===== src/rtl/exe_mdu_stage_pkg.sv =====
// Shared M-extension encodings: funct7/funct3 codes, forwarding selects,
// MDU state encoding and operand-signedness helpers.
package exe_mdu_stage_pkg;

  localparam logic [6:0] FUNCT7_MULDIV = 7'b0000001;

  localparam logic [2:0] F3_MUL    = 3'b000;
  localparam logic [2:0] F3_MULH   = 3'b001;
  localparam logic [2:0] F3_MULHSU = 3'b010;
  localparam logic [2:0] F3_MULHU  = 3'b011;
  localparam logic [2:0] F3_DIV    = 3'b100;
  localparam logic [2:0] F3_DIVU   = 3'b101;
  localparam logic [2:0] F3_REM    = 3'b110;
  localparam logic [2:0] F3_REMU   = 3'b111;

  localparam logic [1:0] FWD_NONE = 2'b00;
  localparam logic [1:0] FWD_MEM  = 2'b01;
  localparam logic [1:0] FWD_WB   = 2'b10;

  typedef enum logic [1:0] {
    MDU_IDLE = 2'd0,
    MDU_MUL  = 2'd1,
    MDU_DIV  = 2'd2,
    MDU_DONE = 2'd3
  } mdu_state_e;

  // Operand A is signed for every op except the fully unsigned ones.
  function automatic logic op_a_signed(input logic [2:0] f3);
    case (f3)
      F3_MULHU, F3_DIVU, F3_REMU: return 1'b0;
      default:                    return 1'b1;
    endcase
  endfunction

  // Operand B is signed only for MUL/MULH/DIV/REM (MULHSU keeps B unsigned).
  function automatic logic op_b_signed(input logic [2:0] f3);
    case (f3)
      F3_MUL, F3_MULH, F3_DIV, F3_REM: return 1'b1;
      default:                         return 1'b0;
    endcase
  endfunction

endpackage


===== src/rtl/exe_mdu_stage_iter.sv =====
// Iterative magnitude datapath: radix-2 shift-add multiply and restoring
// divide sharing one 2*XLEN accumulator, plus the iteration counter.
// Multiply: acc = {partial_hi, multiplier}; divide: acc = {remainder, dividend/quotient}.
module mdu_iter_core #(
  parameter int XLEN  = 32,
  parameter int CNT_W = $clog2(XLEN) + 1
) (
  input  logic              clk,
  input  logic              rst,
  input  logic              load_i,
  input  logic              is_div_i,
  input  logic              step_i,
  input  logic [XLEN-1:0]   a_mag_i,
  input  logic [XLEN-1:0]   b_mag_i,
  output logic              last_o,
  output logic [2*XLEN-1:0] acc_step_o
);

  logic [2*XLEN-1:0] acc_q;
  logic [XLEN-1:0]   mcand_q;
  logic [CNT_W-1:0]  cnt_q;
  logic              is_div_q;

  logic [XLEN:0]     mul_sum;
  logic [XLEN:0]     div_shift;
  logic [XLEN:0]     div_diff;
  logic [2*XLEN-1:0] mul_next;
  logic [2*XLEN-1:0] div_next;

  // One iteration of either algorithm, evaluated from the current accumulator.
  always_comb begin
    mul_sum    = {1'b0, acc_q[2*XLEN-1:XLEN]} + (acc_q[0] ? {1'b0, mcand_q} : '0);
    mul_next   = {mul_sum, acc_q[XLEN-1:1]};
    div_shift  = {acc_q[2*XLEN-1:XLEN], acc_q[XLEN-1]};
    div_diff   = div_shift - {1'b0, mcand_q};
    div_next   = div_diff[XLEN] ? {div_shift[XLEN-1:0], acc_q[XLEN-2:0], 1'b0}
                                : {div_diff[XLEN-1:0],  acc_q[XLEN-2:0], 1'b1};
    acc_step_o = is_div_q ? div_next : mul_next;
    last_o     = (cnt_q == CNT_W'(XLEN - 1));
  end

  // Load operands on start, then advance one iteration per step cycle.
  always_ff @(posedge clk) begin
    if (rst) begin
      acc_q    <= '0;
      mcand_q  <= '0;
      cnt_q    <= '0;
      is_div_q <= 1'b0;
    end else if (load_i) begin
      acc_q    <= {{XLEN{1'b0}}, (is_div_i ? a_mag_i : b_mag_i)};
      mcand_q  <= is_div_i ? b_mag_i : a_mag_i;
      cnt_q    <= '0;
      is_div_q <= is_div_i;
    end else if (step_i) begin
      acc_q    <= acc_step_o;
      cnt_q    <= cnt_q + CNT_W'(1);
    end
  end

endmodule


===== src/rtl/exe_mdu_stage.sv =====
// Execute-stage RV32M/RV64M multiply/divide unit: operand forwarding,
// sign handling, divide special cases, control FSM and result select.
module exe_mdu_stage
  import exe_mdu_stage_pkg::*;
#(
  parameter int XLEN  = 32,
  parameter int CNT_W = $clog2(XLEN) + 1
) (
  input  logic            clk,
  input  logic            rst,
  input  logic            valid_in,
  input  logic            flush,
  input  logic [2:0]      funct3,
  input  logic [XLEN-1:0] rs1_data,
  input  logic [XLEN-1:0] rs2_data,
  input  logic [1:0]      forward_rs1,
  input  logic [1:0]      forward_rs2,
  input  logic [XLEN-1:0] alu_result_MEM,
  input  logic [XLEN-1:0] wb_data_WB,
  output logic            stall_out,
  output logic [XLEN-1:0] result,
  output logic            result_valid
);

  mdu_state_e        state_q;
  logic [2:0]        op_q;
  logic              neg_q;
  logic [XLEN-1:0]   result_q;
  logic              result_valid_q;

  logic [XLEN-1:0]   op_a, op_b, a_mag, b_mag;
  logic              sign_a, sign_b, div_zero, div_ovf, fast_path, neg_d;
  logic [XLEN-1:0]   fast_result, final_result;
  logic [2*XLEN-1:0] acc_step, prod_fix;
  logic              core_last, core_load, core_step, is_idle, busy;

  // Forwarding muxes, magnitudes, special-case detection and result fix-up.
  always_comb begin
    case (forward_rs1)
      FWD_MEM: op_a = alu_result_MEM;
      FWD_WB:  op_a = wb_data_WB;
      default: op_a = rs1_data;
    endcase
    case (forward_rs2)
      FWD_MEM: op_b = alu_result_MEM;
      FWD_WB:  op_b = wb_data_WB;
      default: op_b = rs2_data;
    endcase
    sign_a    = op_a_signed(funct3) & op_a[XLEN-1];
    sign_b    = op_b_signed(funct3) & op_b[XLEN-1];
    a_mag     = sign_a ? -op_a : op_a;
    b_mag     = sign_b ? -op_b : op_b;
    // Remainder takes the dividend's sign; product and quotient take signA^signB.
    neg_d     = (funct3[2] & funct3[1]) ? sign_a : (sign_a ^ sign_b);
    div_zero  = (op_b == '0);
    div_ovf   = ~funct3[0] & (op_a == {1'b1, {(XLEN-1){1'b0}}}) & (&op_b);
    fast_path = funct3[2] & (div_zero | div_ovf);
    if (!funct3[1]) fast_result = div_zero ? '1 : op_a;
    else            fast_result = div_zero ? op_a : '0;

    prod_fix = neg_q ? -acc_step : acc_step;
    if (!op_q[2])     final_result = (op_q[1:0] == 2'b00) ? prod_fix[XLEN-1:0]
                                                          : prod_fix[2*XLEN-1:XLEN];
    else if (op_q[1]) final_result = neg_q ? -acc_step[2*XLEN-1:XLEN] : acc_step[2*XLEN-1:XLEN];
    else              final_result = neg_q ? -acc_step[XLEN-1:0] : acc_step[XLEN-1:0];

    is_idle   = (state_q == MDU_IDLE);
    busy      = (state_q == MDU_MUL) | (state_q == MDU_DIV);
    core_load = is_idle & valid_in & ~flush;
    core_step = busy & ~flush;
    stall_out = ~(flush | rst) & ((valid_in & is_idle) | busy);
  end

  mdu_iter_core #(.XLEN(XLEN), .CNT_W(CNT_W)) u_core (
    .clk       (clk),
    .rst       (rst),
    .load_i    (core_load),
    .is_div_i  (funct3[2]),
    .step_i    (core_step),
    .a_mag_i   (a_mag),
    .b_mag_i   (b_mag),
    .last_o    (core_last),
    .acc_step_o(acc_step)
  );

  // Control FSM; result and strobe are registered and held only in DONE.
  always_ff @(posedge clk) begin
    if (rst) begin
      state_q        <= MDU_IDLE;
      op_q           <= '0;
      neg_q          <= 1'b0;
      result_q       <= '0;
      result_valid_q <= 1'b0;
    end else begin
      result_q       <= '0;
      result_valid_q <= 1'b0;
      if (flush) begin
        state_q <= MDU_IDLE;
      end else begin
        case (state_q)
          MDU_IDLE: if (valid_in) begin
            op_q  <= funct3;
            neg_q <= neg_d;
            if (!funct3[2]) begin
              state_q <= MDU_MUL;
            end else if (fast_path) begin
              state_q        <= MDU_DONE;
              result_q       <= fast_result;
              result_valid_q <= 1'b1;
            end else begin
              state_q <= MDU_DIV;
            end
          end
          MDU_MUL, MDU_DIV: if (core_last) begin
            state_q        <= MDU_DONE;
            result_q       <= final_result;
            result_valid_q <= 1'b1;
          end
          default: state_q <= MDU_IDLE;
        endcase
      end
    end
  end

  assign result       = result_q;
  assign result_valid = result_valid_q;

endmodule


===== config.mk =====
export PLATFORM = asap7
export DESIGN_NAME = exe_mdu_stage
export DESIGN_NICKNAME = d
export VERILOG_FILES = /design/src/rtl/exe_mdu_stage_pkg.sv /design/src/rtl/exe_mdu_stage_iter.sv /design/src/rtl/exe_mdu_stage.sv
export SDC_FILE = /design/constraint.sdc
export NUM_CORES = 1
export LEC_CHECK = 0
export ABC_AREA = 1
export BUFFER_PORTS_ARGS = -buffer_cell BUFx2_ASAP7_75t_R
export CAP_MARGIN = 20
export CORE_ASPECT_RATIO = 2
export CORE_MARGIN = 1
export CORE_UTILIZATION = 55
export CORNER = TC
export CTS_CLUSTER_SIZE = 28
export DETAILED_ROUTE_END_ITERATION = 12
export GPL_TIMING_DRIVEN = 0
export PLACE_DENSITY = 0.86
export SLEW_MARGIN = 20
export SYNTH_ARGS = -nofsm -noshare
export SYNTH_HDL_FRONTEND = slang
export SYNTH_HIERARCHICAL = 1
export SYNTH_MINIMUM_KEEP_SIZE = 0
export SYNTH_SLANG_ARGS = --single-unit

===== constraint.sdc =====
# times in ps, capacitances in fF
create_clock -name clk -period 620 [get_ports clk]
set_input_delay 124 -clock clk [delete_from_list [all_inputs] [get_ports clk]]
set_output_delay 124 -clock clk [all_outputs]
set_load 1 [all_outputs]

==> results of run 1 <==
## sequential cells by signal, indices dropped and copies added, names as in the netlist
register	flops
u_core/is_div_q	1
state_q	2
neg_q	1
result_valid	1
u_core/cnt_q	6
u_core/mcand_q	32
op_q	3
result	32
u_core/acc_q	64
## power by group through the flow
stage / Sequential [µW] / Combinational, µW / Clock [µW]
2_1_floorplan: 323 / 935 / 0
3_5_place_dp: 327 / 1110 / 0
5_1_grt: 318 / 1280 / 393
4_1_cts: 318 / 1180 / 385
3_3_place_gp: 326 / 1100 / 0
6_report: 318 / 1260 / 386
## metrics by stage
stage | util [%] | cell area [µm²] | instances | TNS [ps]
6_report | 63.2 | 410 | 4083 | -483
5_1_grt | 63.2 | 410 | 4083 | -619
4_1_cts | 62.1 | 403 | 4028 | -53.7
3_5_place_dp | 58.8 | 382 | 3894 | -3068
3_3_place_gp | 58.8 | 382 | 3894 | -2893
2_1_floorplan | - | 362 | 3461 | -33.4
## routing by layer
metal | routed length (µm) | vias up | global-route usage [%]
M1 | - | 11800 | -
M2 | 2530 | 16800 | 23.8
M3 | 6450 | 2622 | 42.2
M4 | 1040 | 794 | 3.44
M5 | 1990 | 41 | 19.4
M6 | 11 | 38 | 0
M7 | 237 | - | 0.854
## layout make-up
cell class,instances,share of cell area (%)
sequential,142,10.2
clock inverter,10,0.401
timing repair buffer,325,6.52
multi-input combinational,2649,69.9
clock buffer,22,1.65
buffer,170,3.86
tap,266,1.89
inverter,499,5.64
## cell families after synthesis
| logic type | count (synthesis) | share of synthesized area (%) |
|---|---|---|
| compound gates | 1102 | 33.4 |
| xor+xnor | 210 | 9.33 |
| fa+ha+maj | 3 | 0.149 |
| buf+inv | 670 | 10.4 |
| flops | 142 | 11.5 |
| simple gates | 1334 | 35.3 |
## cell usage in the layout, fill, tap and decap left out, types with 7 or more instances in the layout
cell type,instances
NOR2x2,52
BUFx6f,36
AND3x1,53
NAND3x1,83
OAI22x1,27
AND2x2,146
INVx1,424
INVx2,63
DFFHQNx2,17
OAI21x1,209
NOR2x1,416
NOR3x1,11
NAND2x2,40
BUFx16f,16
NAND2x1,435
DFFHQNx1,125
XNOR2x2,52
OR4x1,12
INVx3,12
AO21x2,9
BUFx3,175
OA21x2,161
AO21x1,242
OR3x1,22
OR2x2,34
BUFx2,271
AOI21x1,396
AO22x1,31
XOR2x2,154
BUFx4f,7
AO32x1,8
## path summary, 6_finish.rpt
kind,from,endpoint,depth (start not counted)
worst min register to register,u_core/cnt_q[4]$_SDFFE_PP0P_,u_core/cnt_q[4]$_SDFFE_PP0P_,1
worst max-delay path,u_core/acc_q[31]$_SDFFE_PP0P_,result[18]$_SDFF_PP0_,25
worst max register to register,u_core/acc_q[31]$_SDFFE_PP0P_,result[18]$_SDFF_PP0_,25
worst min-delay path,u_core/cnt_q[4]$_SDFFE_PP0P_,u_core/cnt_q[4]$_SDFFE_PP0P_,1
## worst max-delay path: cells and delay by family (launching register included)
family          cells  cell delay [ps]
buf+inv             5              115
simple gates        9              199
flops               1               62
fa+ha+maj           1               35
compound gates     10              217
## timing repair
item / CTS / global route
gates cloned: 2 / 0
setup endpoints to repair: 32 / 30
pin swaps: 95 / 94
setup buffers: 101 / 56
gates resized for setup: 119 / 47
==> metrics, run 1 <==
synthesized cell area 362 µm²; multi-input logic area 287 µm²; fillcell total 3001; crit end category flip-flop; Final nets 3945; slowest stage delay, CP 62 ps; Hold Crit Class reg -> reg; Antenna diodes 0; Yosys reg bits 142; Syn Area/Cell 0.104 µm²; Max Clk Rate approximately 1500 MHz; total power approximately 2000 µW; LEAKAGE 0.383 µW; RSZ-0062 raised after global routing yes; sequential share of power roughly 16%; RePlAce Congestion 0.775; gr ovfl total 0; pwr/cell area roughly 4800 mW/mm²; Via density 7.87; clock buffer depth 2; clock sink total around 140; Synth area leader AOI21x1; outcome finished with violations; crit path DAT slightly above 700 ps; Switching Power ~910 µW; Max Cap Viol 0; Slew headroom approximately three fifths; Worst-Skew Late Latency about 90 ps; Setup crit start kind flip-flop; largest net degree at the start of global routing 17; share of cells above drive strength 1 33.9%; row cnt about 130; CTS H-tree depth 4; Final Hold Fails 0; Worst Skew approximately 16 ps; syn nets roughly 3.6k; # setup viols final 24; hold slack about 58 ps; top cells by count, synth 478 x INVx1, 458 x NAND2x1, 438 x NOR2x1; Ys Warns 33; IR drop worst, VDD between 0.002 and 0.003 V; die height between 30 and 40 µm; starting DRC count in detailed routing roughly 590; Sw Ratio 46.2%; FF/Latch Area around 42 µm²; Synth area leaders AOI21x1 13%, DFFHQNx1 11%, NAND2x1 11%; library cells used by synthesis 46; Die W 20.1 µm; drt pass-1 iters 4; hpwl dp just over 10000 µm; CTS Hold Bufs 0; Clk pwr share between 15 and 20%; ys flop type DFFHQNx1; total internal power 1050 µW; Layout area overhead 13.5%; crit-path max FO 6; CTS tree done; Slew Limit Fails 0; full die area 770 µm²; drt total wl between 10000 and 15000 µm; WL/cell between 3 and 4 µm; Tcrit/Tclk final 105%; setup ws final -32.2 ps; kind of critical path reg -> reg; core area roughly 650 µm²; Starting Density 55.7%; R2R Setup Slk -32 ps; I/O Pins 173; count leader, synth INVx1; CP required around 700 ps; via count between 30k and 40k; CTS root buf BUFx8; vias in the first global route 29.9k; failing checks negative setup slack; Async S/R FF share, synth 0%; sequential-to-total area share from yosys stat a little under an eighth; Final min period about 650 ps; Post-DRT Antenna Nets 0; DRC viols 0; Worst Max-Slew Pin Slew roughly 130 ps; Reg clk slew, reported paths approximately 14 ps; area share of the largest cell type after synthesis 12.8%; combinational power share between 60% and 70%; CTS Buf Count 17; total global routing track utilization 18.3%; Critical Path Most Common Cell OAI21x1; Crit-path slowest cell DFFHQNx2; Port Buffers about 170; Cells after Synth between 3k and 4k; pre-CTS setup slack -134 ps; global-route wire length before repair roughly 17000 µm
No activity file was read; power rests on OpenSTA's default activity.
==> inputs of run 2 (changes only) <==
--- a/config.mk
+++ b/config.mk
@@ -15,6 +15,7 @@
 export CTS_CLUSTER_SIZE = 28
 export DETAILED_ROUTE_END_ITERATION = 12
 export GPL_TIMING_DRIVEN = 0
+export MAX_ROUTING_LAYER = M5
 export PLACE_DENSITY = 0.86
 export SLEW_MARGIN = 20
 export SYNTH_ARGS = -nofsm -noshare
==> metrics, run 2 (synthesis results as in run 1) <==
outcome finished with violations; failing checks negative setup slack; Reg clk slew, reported paths 14 ps; share of cells above drive strength 1 33.7%; pwr/cell area between 4000 and 5000 mW/mm²; slowest stage delay, CP between 70 and 80 ps; global-route wire length before repair 17000 µm; gr ovfl total 0; Finished Core Util 63.0%; LEAKAGE roughly 0.38 µW; Max Clk Rate between 1500 and 2000 MHz; # setup viols final 25; drt pass-1 iters 6; worst reg2reg path startpoint u_core/acc_q[32]$_SDFFE_PP0P_; RSZ-0062 raised after global routing yes; WL/cell between 2 and 3 µm; Final nets 3936; Tcrit/Tclk final 106%; worst path cell trace FAx1 > BUFx3 > OAI21x1 > AOI21x1 > NAND2x1 > AOI21x1 > OAI21x1 > NAND3x1 > NAND2x2 > BUFx6f > AO21x1 > OAI21x1 > INVx2 > NOR2x2 > AND2x4 > AND3x1 > NOR2x1 > AO21x2 > INVx1 > AND2x2 > AO21x1 > OAI21x1 > AOI21x1; core area roughly 650 µm²; Reg with most FFs u_core/acc_q; crit-path max FO 6; Worst Max-Slew Pin Slew 134 ps; RePlAce Congestion 0.912; cell count after placement 3894; total global routing track utilization about a quarter; starting DRC count in detailed routing just over 600; CTS tree done; Via density between 7 and 8; most common cell after layout, fill and taps aside NAND2x1; CTS Hold Bufs 0; reg2reg end result[18]$_SDFF_PP0_; commonest cells after routing, fill and taps aside 434 x NAND2x1, 424 x INVx1, 415 x NOR2x1, 396 x AOI21x1, 271 x BUFx2; CTS root buf BUFx8; CTS H-tree depth 4; DRC viols 0; Hold Crit Class reg -> reg; Final Hold Fails 0; R2R cell count 23; vias in the first global route between 20k and 30k; Starting Density 55.7%; Slew Limit Fails 0; CP required between 600 and 700 ps; crit end category flip-flop; Slew headroom 58.1%; clock buffer depth 2; Port Buffers approximately 170; row cnt 133; kind of critical path reg -> reg; max reg flops 64; largest net degree at the start of global routing 17; crit path launch u_core/acc_q[32]$_SDFFE_PP0P_; Post-DRT Antenna Nets 0; clock sink total between 100 and 150; Setup crit start kind flip-flop; worst setup path endpoint result[18]$_SDFF_PP0_; non-filler cells, final between 4k and 5k; hpwl dp between 10000 and 15000 µm; Final Cell Area a little over 400 µm²; Layout area overhead 13.2%; drt total wl 12200 µm; die height ~38 µm; Antenna diodes 0; total power between 1500 and 2000 µW; I/O Pins around 170; R2R Setup Slk -39 ps; Worst Skew 15.3 ps; setup ws final -38.9 ps; crit path DAT between 700 and 800 ps; IR drop worst, VDD between 0.002 and 0.003 V; fillcell total between 3k and 4k; Worst-Skew Late Latency roughly 90 ps; Die W about 20 µm; Final min period approximately 660 ps; via count ~32k; DP Area 382 µm²; full die area 770 µm²; CTS Buf Count 17; Crit-path slowest cell DFFHQNx2; Max Cap Viol 0; Critical Path Most Common Cell OAI21x1
[run 2: worst min path at each step]
stage / startpoint / endpoint / slack [ps] / depth (start not counted)
after detailed placement: u_core/cnt_q[4]$_SDFFE_PP0P_ / u_core/cnt_q[4]$_SDFFE_PP0P_ / 59 / 1
after floorplan: u_core/cnt_q[4]$_SDFFE_PP0P_ / u_core/cnt_q[4]$_SDFFE_PP0P_ / 57 / 1
final: u_core/cnt_q[4]$_SDFFE_PP0P_ / u_core/cnt_q[4]$_SDFFE_PP0P_ / 59 / 1
after CTS: rst / neg_q$_SDFFE_PP0P_ / 50 / 2
after global placement: u_core/cnt_q[4]$_SDFFE_PP0P_ / u_core/cnt_q[4]$_SDFFE_PP0P_ / 59 / 1
after global routing: rst / neg_q$_SDFFE_PP0P_ / 60 / 2
[run 2: cell type report]
| class | instances | area [µm²] | share of cell area [%] |
|---|---|---|---|
| inverter | 499 | 23.1 | 5.65 |
| clock buffer | 22 | 6.77 | 1.65 |
| multi-input combinational | 2649 | 287 | 70.1 |
| sequential | 142 | 41.6 | 10.2 |
| clock inverter | 10 | 1.65 | 0.403 |
| timing repair buffer | 317 | 25.9 | 6.32 |
| buffer | 169 | 15.6 | 3.81 |
| tap | 266 | 7.76 | 1.90 |
[run 2: timing repair]
item,4_1_cts,5_1_grt
pin swaps,95,84
setup buffers,101,47
endpoints found under the setup margin,32,30
resized for setup,119,42
cloned,2,0
[run 2: metrics by stage]
| step | TNS (ps) | setup slack [ps] | hold WS [ps] |
|---|---|---|---|
| 6_report | -569 | -38.9 | 58.5 |
| 5_1_grt | -662 | -36.9 | 60.2 |
| 4_1_cts | -55.7 | -9.15 | 50.2 |
| 3_5_place_dp | -3074 | -134 | 58.7 |
| 3_3_place_gp | -2899 | -128 | 58.7 |
| 2_1_floorplan | -33.4 | -10.3 | 56.7 |
[run 2: power breakdown]
group	switching, µW	leakage [µW]	internal (µW)
clock	143	0.0120	243
sequential	19.7	0.0323	298
combinational	741	0.336	506
[run 2: critical path: cells and delay by family, from the launching register on]
kind | cells | cell delay [ps]
AO/OA/AOI/OAI | 10 | 221
adder cells (fa/ha/maj) | 1 | 43
buffers and inverters | 4 | 100
flip-flops | 1 | 78
AND/OR/NAND/NOR | 8 | 183
[run 2: per-layer routing]
layer	wire length [µm]	share of wire, %	GRT usage, %
M2	2620	22	24.6
M3	6740	55	44.9
M4	959	7.9	2.77
M5	1850	15	16.4
M6	0	0	-
M7	0	0	-
==> inputs of run 3 (changes only) <==
--- a/config.mk
+++ b/config.mk
@@ -20,6 +20,4 @@
 export SLEW_MARGIN = 20
 export SYNTH_ARGS = -nofsm -noshare
 export SYNTH_HDL_FRONTEND = slang
-export SYNTH_HIERARCHICAL = 1
-export SYNTH_MINIMUM_KEEP_SIZE = 0
 export SYNTH_SLANG_ARGS = --single-unit
==> metrics, run 3 <==
slowest stage delay, CP between 70 and 80 ps; non-filler cells, final 3817; CP required between 600 and 700 ps; library cells used by synthesis 44; setup ws final -68.6 ps; Final Hold Fails 0; # setup viols final 31; worst reg2reg path startpoint u_core.acc_q[0]$_SDFFE_PP0P_; DRC viols 0; largest family of logic cells by synthesized area compound AO/OA/AOI/OAI gates; RePlAce Congestion between 0.8 and 0.9; synthesized cell area 343 µm²; kind of critical path reg -> reg; Synth area leader AOI21x1; R2R Setup Slk -69 ps; most common cell after layout, fill and taps aside NAND2x1; combinational power share about 65%; sequential share of power roughly 17%; Critical path buffers and inverters 4; Syn Area/Cell roughly 0.11 µm²; Finished Core Util between 60% and 70%; Switching Power between 800 and 900 µW; Clk pwr share around 18%; Via density between 8 and 9; max reg flops 64; Sw Ratio between 40% and 50%; DP Area about 360 µm²; reg2reg end result[23]$_SDFF_PP0_; Worst Max-Slew Pin Slew 124 ps; R2R cell count 25; commonest cells after routing, fill and taps aside 398 x NAND2x1, 395 x INVx1, 361 x AOI21x1, 325 x NOR2x1, 295 x BUFx2; cell count after placement 3660; Layout area overhead 12.8%; RSZ-0062 raised after global routing yes; hpwl dp ~11000 µm; I/O Pins ~170; ys flop type DFFHQNx1; pwr/cell area approximately 4700 mW/mm²; Max Clk Rate about 1500 MHz; area share of the largest cell type after synthesis ~12%; syn nets roughly 3.4k; Final min period around 700 ps; clock buffer depth 3; WL/cell roughly 3.3 µm; post-synthesis xor/xnor area fraction a little under a tenth; LEAKAGE approximately 0.36 µW; Worst-Skew Late Latency slightly above 90 ps; Antenna diodes 0; row cnt 130; Async S/R FF share, synth 0%; global-route wire length before repair between 15000 and 20000 µm; crit-path max FO 6; Post-DRT Antenna Nets 0; total global routing track utilization between 20% and 30%; Synth area leaders AOI21x1 12%, DFFHQNx1 12%, NAND2x1 11%; outcome finished with violations; Hold Crit Class in -> reg; vias in the first global route about 30k; Yosys reg bits between 100 and 150; worst setup path endpoint result[23]$_SDFF_PP0_; clock sink total between 100 and 150; Slew headroom about three fifths; Worst Skew 8.71 ps; via count about 32k; drt pass-1 iters 5; Port Buffers around 170; failing checks negative setup slack; Slew Limit Fails 0; Ys Warns 1; post-synthesis adder-cell area fraction 0.921%; starting DRC count in detailed routing about 660; full die area 734 µm²; crit path DAT roughly 760 ps; sequential-to-total area share from yosys stat about an eighth; Final Cell Area 387 µm²; crit path launch u_core.acc_q[0]$_SDFFE_PP0P_; CTS tree done; Final nets 3693; CTS root buf BUFx8; complex-gate fraction of the synthesized area 36.2%; total internal power between 900 and 1000 µW; drt total wl roughly 13000 µm; CTS Hold Bufs 0; core area 618 µm²; count leader, synth NAND2x1; cell family with most CP delay simple AND/OR/NAND/NOR gates; share of cells above drive strength 1 a little under a third; largest net degree at the start of global routing 15; Tcrit/Tclk final 111%; CTS H-tree depth 4; Reg with most FFs u_core.acc_q; Cells after Synth between 3k and 4k; Max Cap Viol 0; IR drop worst, VDD approximately 0.002 V; total power between 1500 and 2000 µW; Setup crit start kind flip-flop; Crit-path slowest cell DFFHQNx2; Simple-Gate Fraction of Synth Area between 30% and 40%; Reg clk slew, reported paths about 18 ps; crit end category flip-flop; Levels on crit path 25; die height between 30 and 40 µm; Starting Density between 50% and 60%; Die W slightly below 20 µm; top cells by count, synth 425 x NAND2x1, 406 x INVx1, 361 x AOI21x1; CTS Buf Count 25; gr ovfl total 0
## run 3: cell families (layout without fill, tap and decap cells)
family | count (synthesis) | count (layout)
flops | 141 | 141
xor+xnor | 205 | 205
compound gates | 1106 | 1106
fa+ha+maj | 23 | 23
simple gates | 1169 | 1169
buf+inv | 585 | 913
## run 3: how the worst min path moves through the flow
stage                                             start                             to  slack (ps)  depth (start not counted)
after floorplan           u_core.acc_q[12]$_SDFFE_PP0P_  u_core.acc_q[12]$_SDFFE_PP0P_          59                          1
after global placement    u_core.acc_q[12]$_SDFFE_PP0P_  u_core.acc_q[12]$_SDFFE_PP0P_          61                          1
after detailed placement  u_core.acc_q[12]$_SDFFE_PP0P_  u_core.acc_q[12]$_SDFFE_PP0P_          63                          1
after CTS                 u_core.acc_q[12]$_SDFFE_PP0P_  u_core.acc_q[12]$_SDFFE_PP0P_          64                          1
after global routing                          funct3[0]           op_q[0]$_SDFFE_PP0P_          65                          2
final                                         funct3[0]           op_q[0]$_SDFFE_PP0P_          64                          2
## run 3: what timing repair did
| item | CTS | global route |
|---|---|---|
| setup endpoints to repair | 34 | 33 |
| gates resized for setup | 73 | 38 |
| setup buffers | 93 | 32 |
| pin swaps | 106 | 99 |
## run 3: cell type report
cell class,count,area (µm²)
Buffer,168,14.6
Clock buffer,31,6.50
Clock inverter,1,0.0729
Fill cell,2940,231
Inverter,417,18.6
Multi-Input combinational cell,2503,274
Sequential cell,141,41.2
Tap cell,260,7.58
Timing Repair Buffer,296,24.5
## run 3: layer usage
layer	routed length (µm)	up-vias	part of all wire [%]	global-route usage (%)
M4	1020	1057	8.0	3.24
M1	-	11400	-	-
M3	6890	2909	54	48.0
M6	0	0	0	-
M7	0	-	0	-
M2	2590	16600	20	25.4
M5	2230	0	18	21.5
## run 3: worst reg2reg max path: cells and delay by family (launching register included)
kind                       cells  stage delay, ps
AOI/OAI and AO/OA              8             176
xor gates and xnor gates       1              31
adders and majority gates      1              37
buffers and inverters          4             108
DFF                            1              73
and+or+nand+nor               11             242
## run 3: metrics by stage
stage	TNS [ps]	worst slack (ps)	hold slack, ps
after floorplan	0	0.738	59.0
after CTS	-648	-41.9	63.6
after global routing	-1371	-64.4	64.6
after detailed placement	-5550	-150	63.4
after global placement	-5389	-148	61.3
final	-1346	-68.6	63.8
## run 3: power by group through the flow
stage	clock (µW)	sequential [µW]	combinational (µW)
2_1_floorplan	0	313	858
3_3_place_gp	0	316	1020
3_5_place_dp	0	316	1030
4_1_cts	325	307	1100
5_1_grt	336	308	1180
6_report	332	308	1170
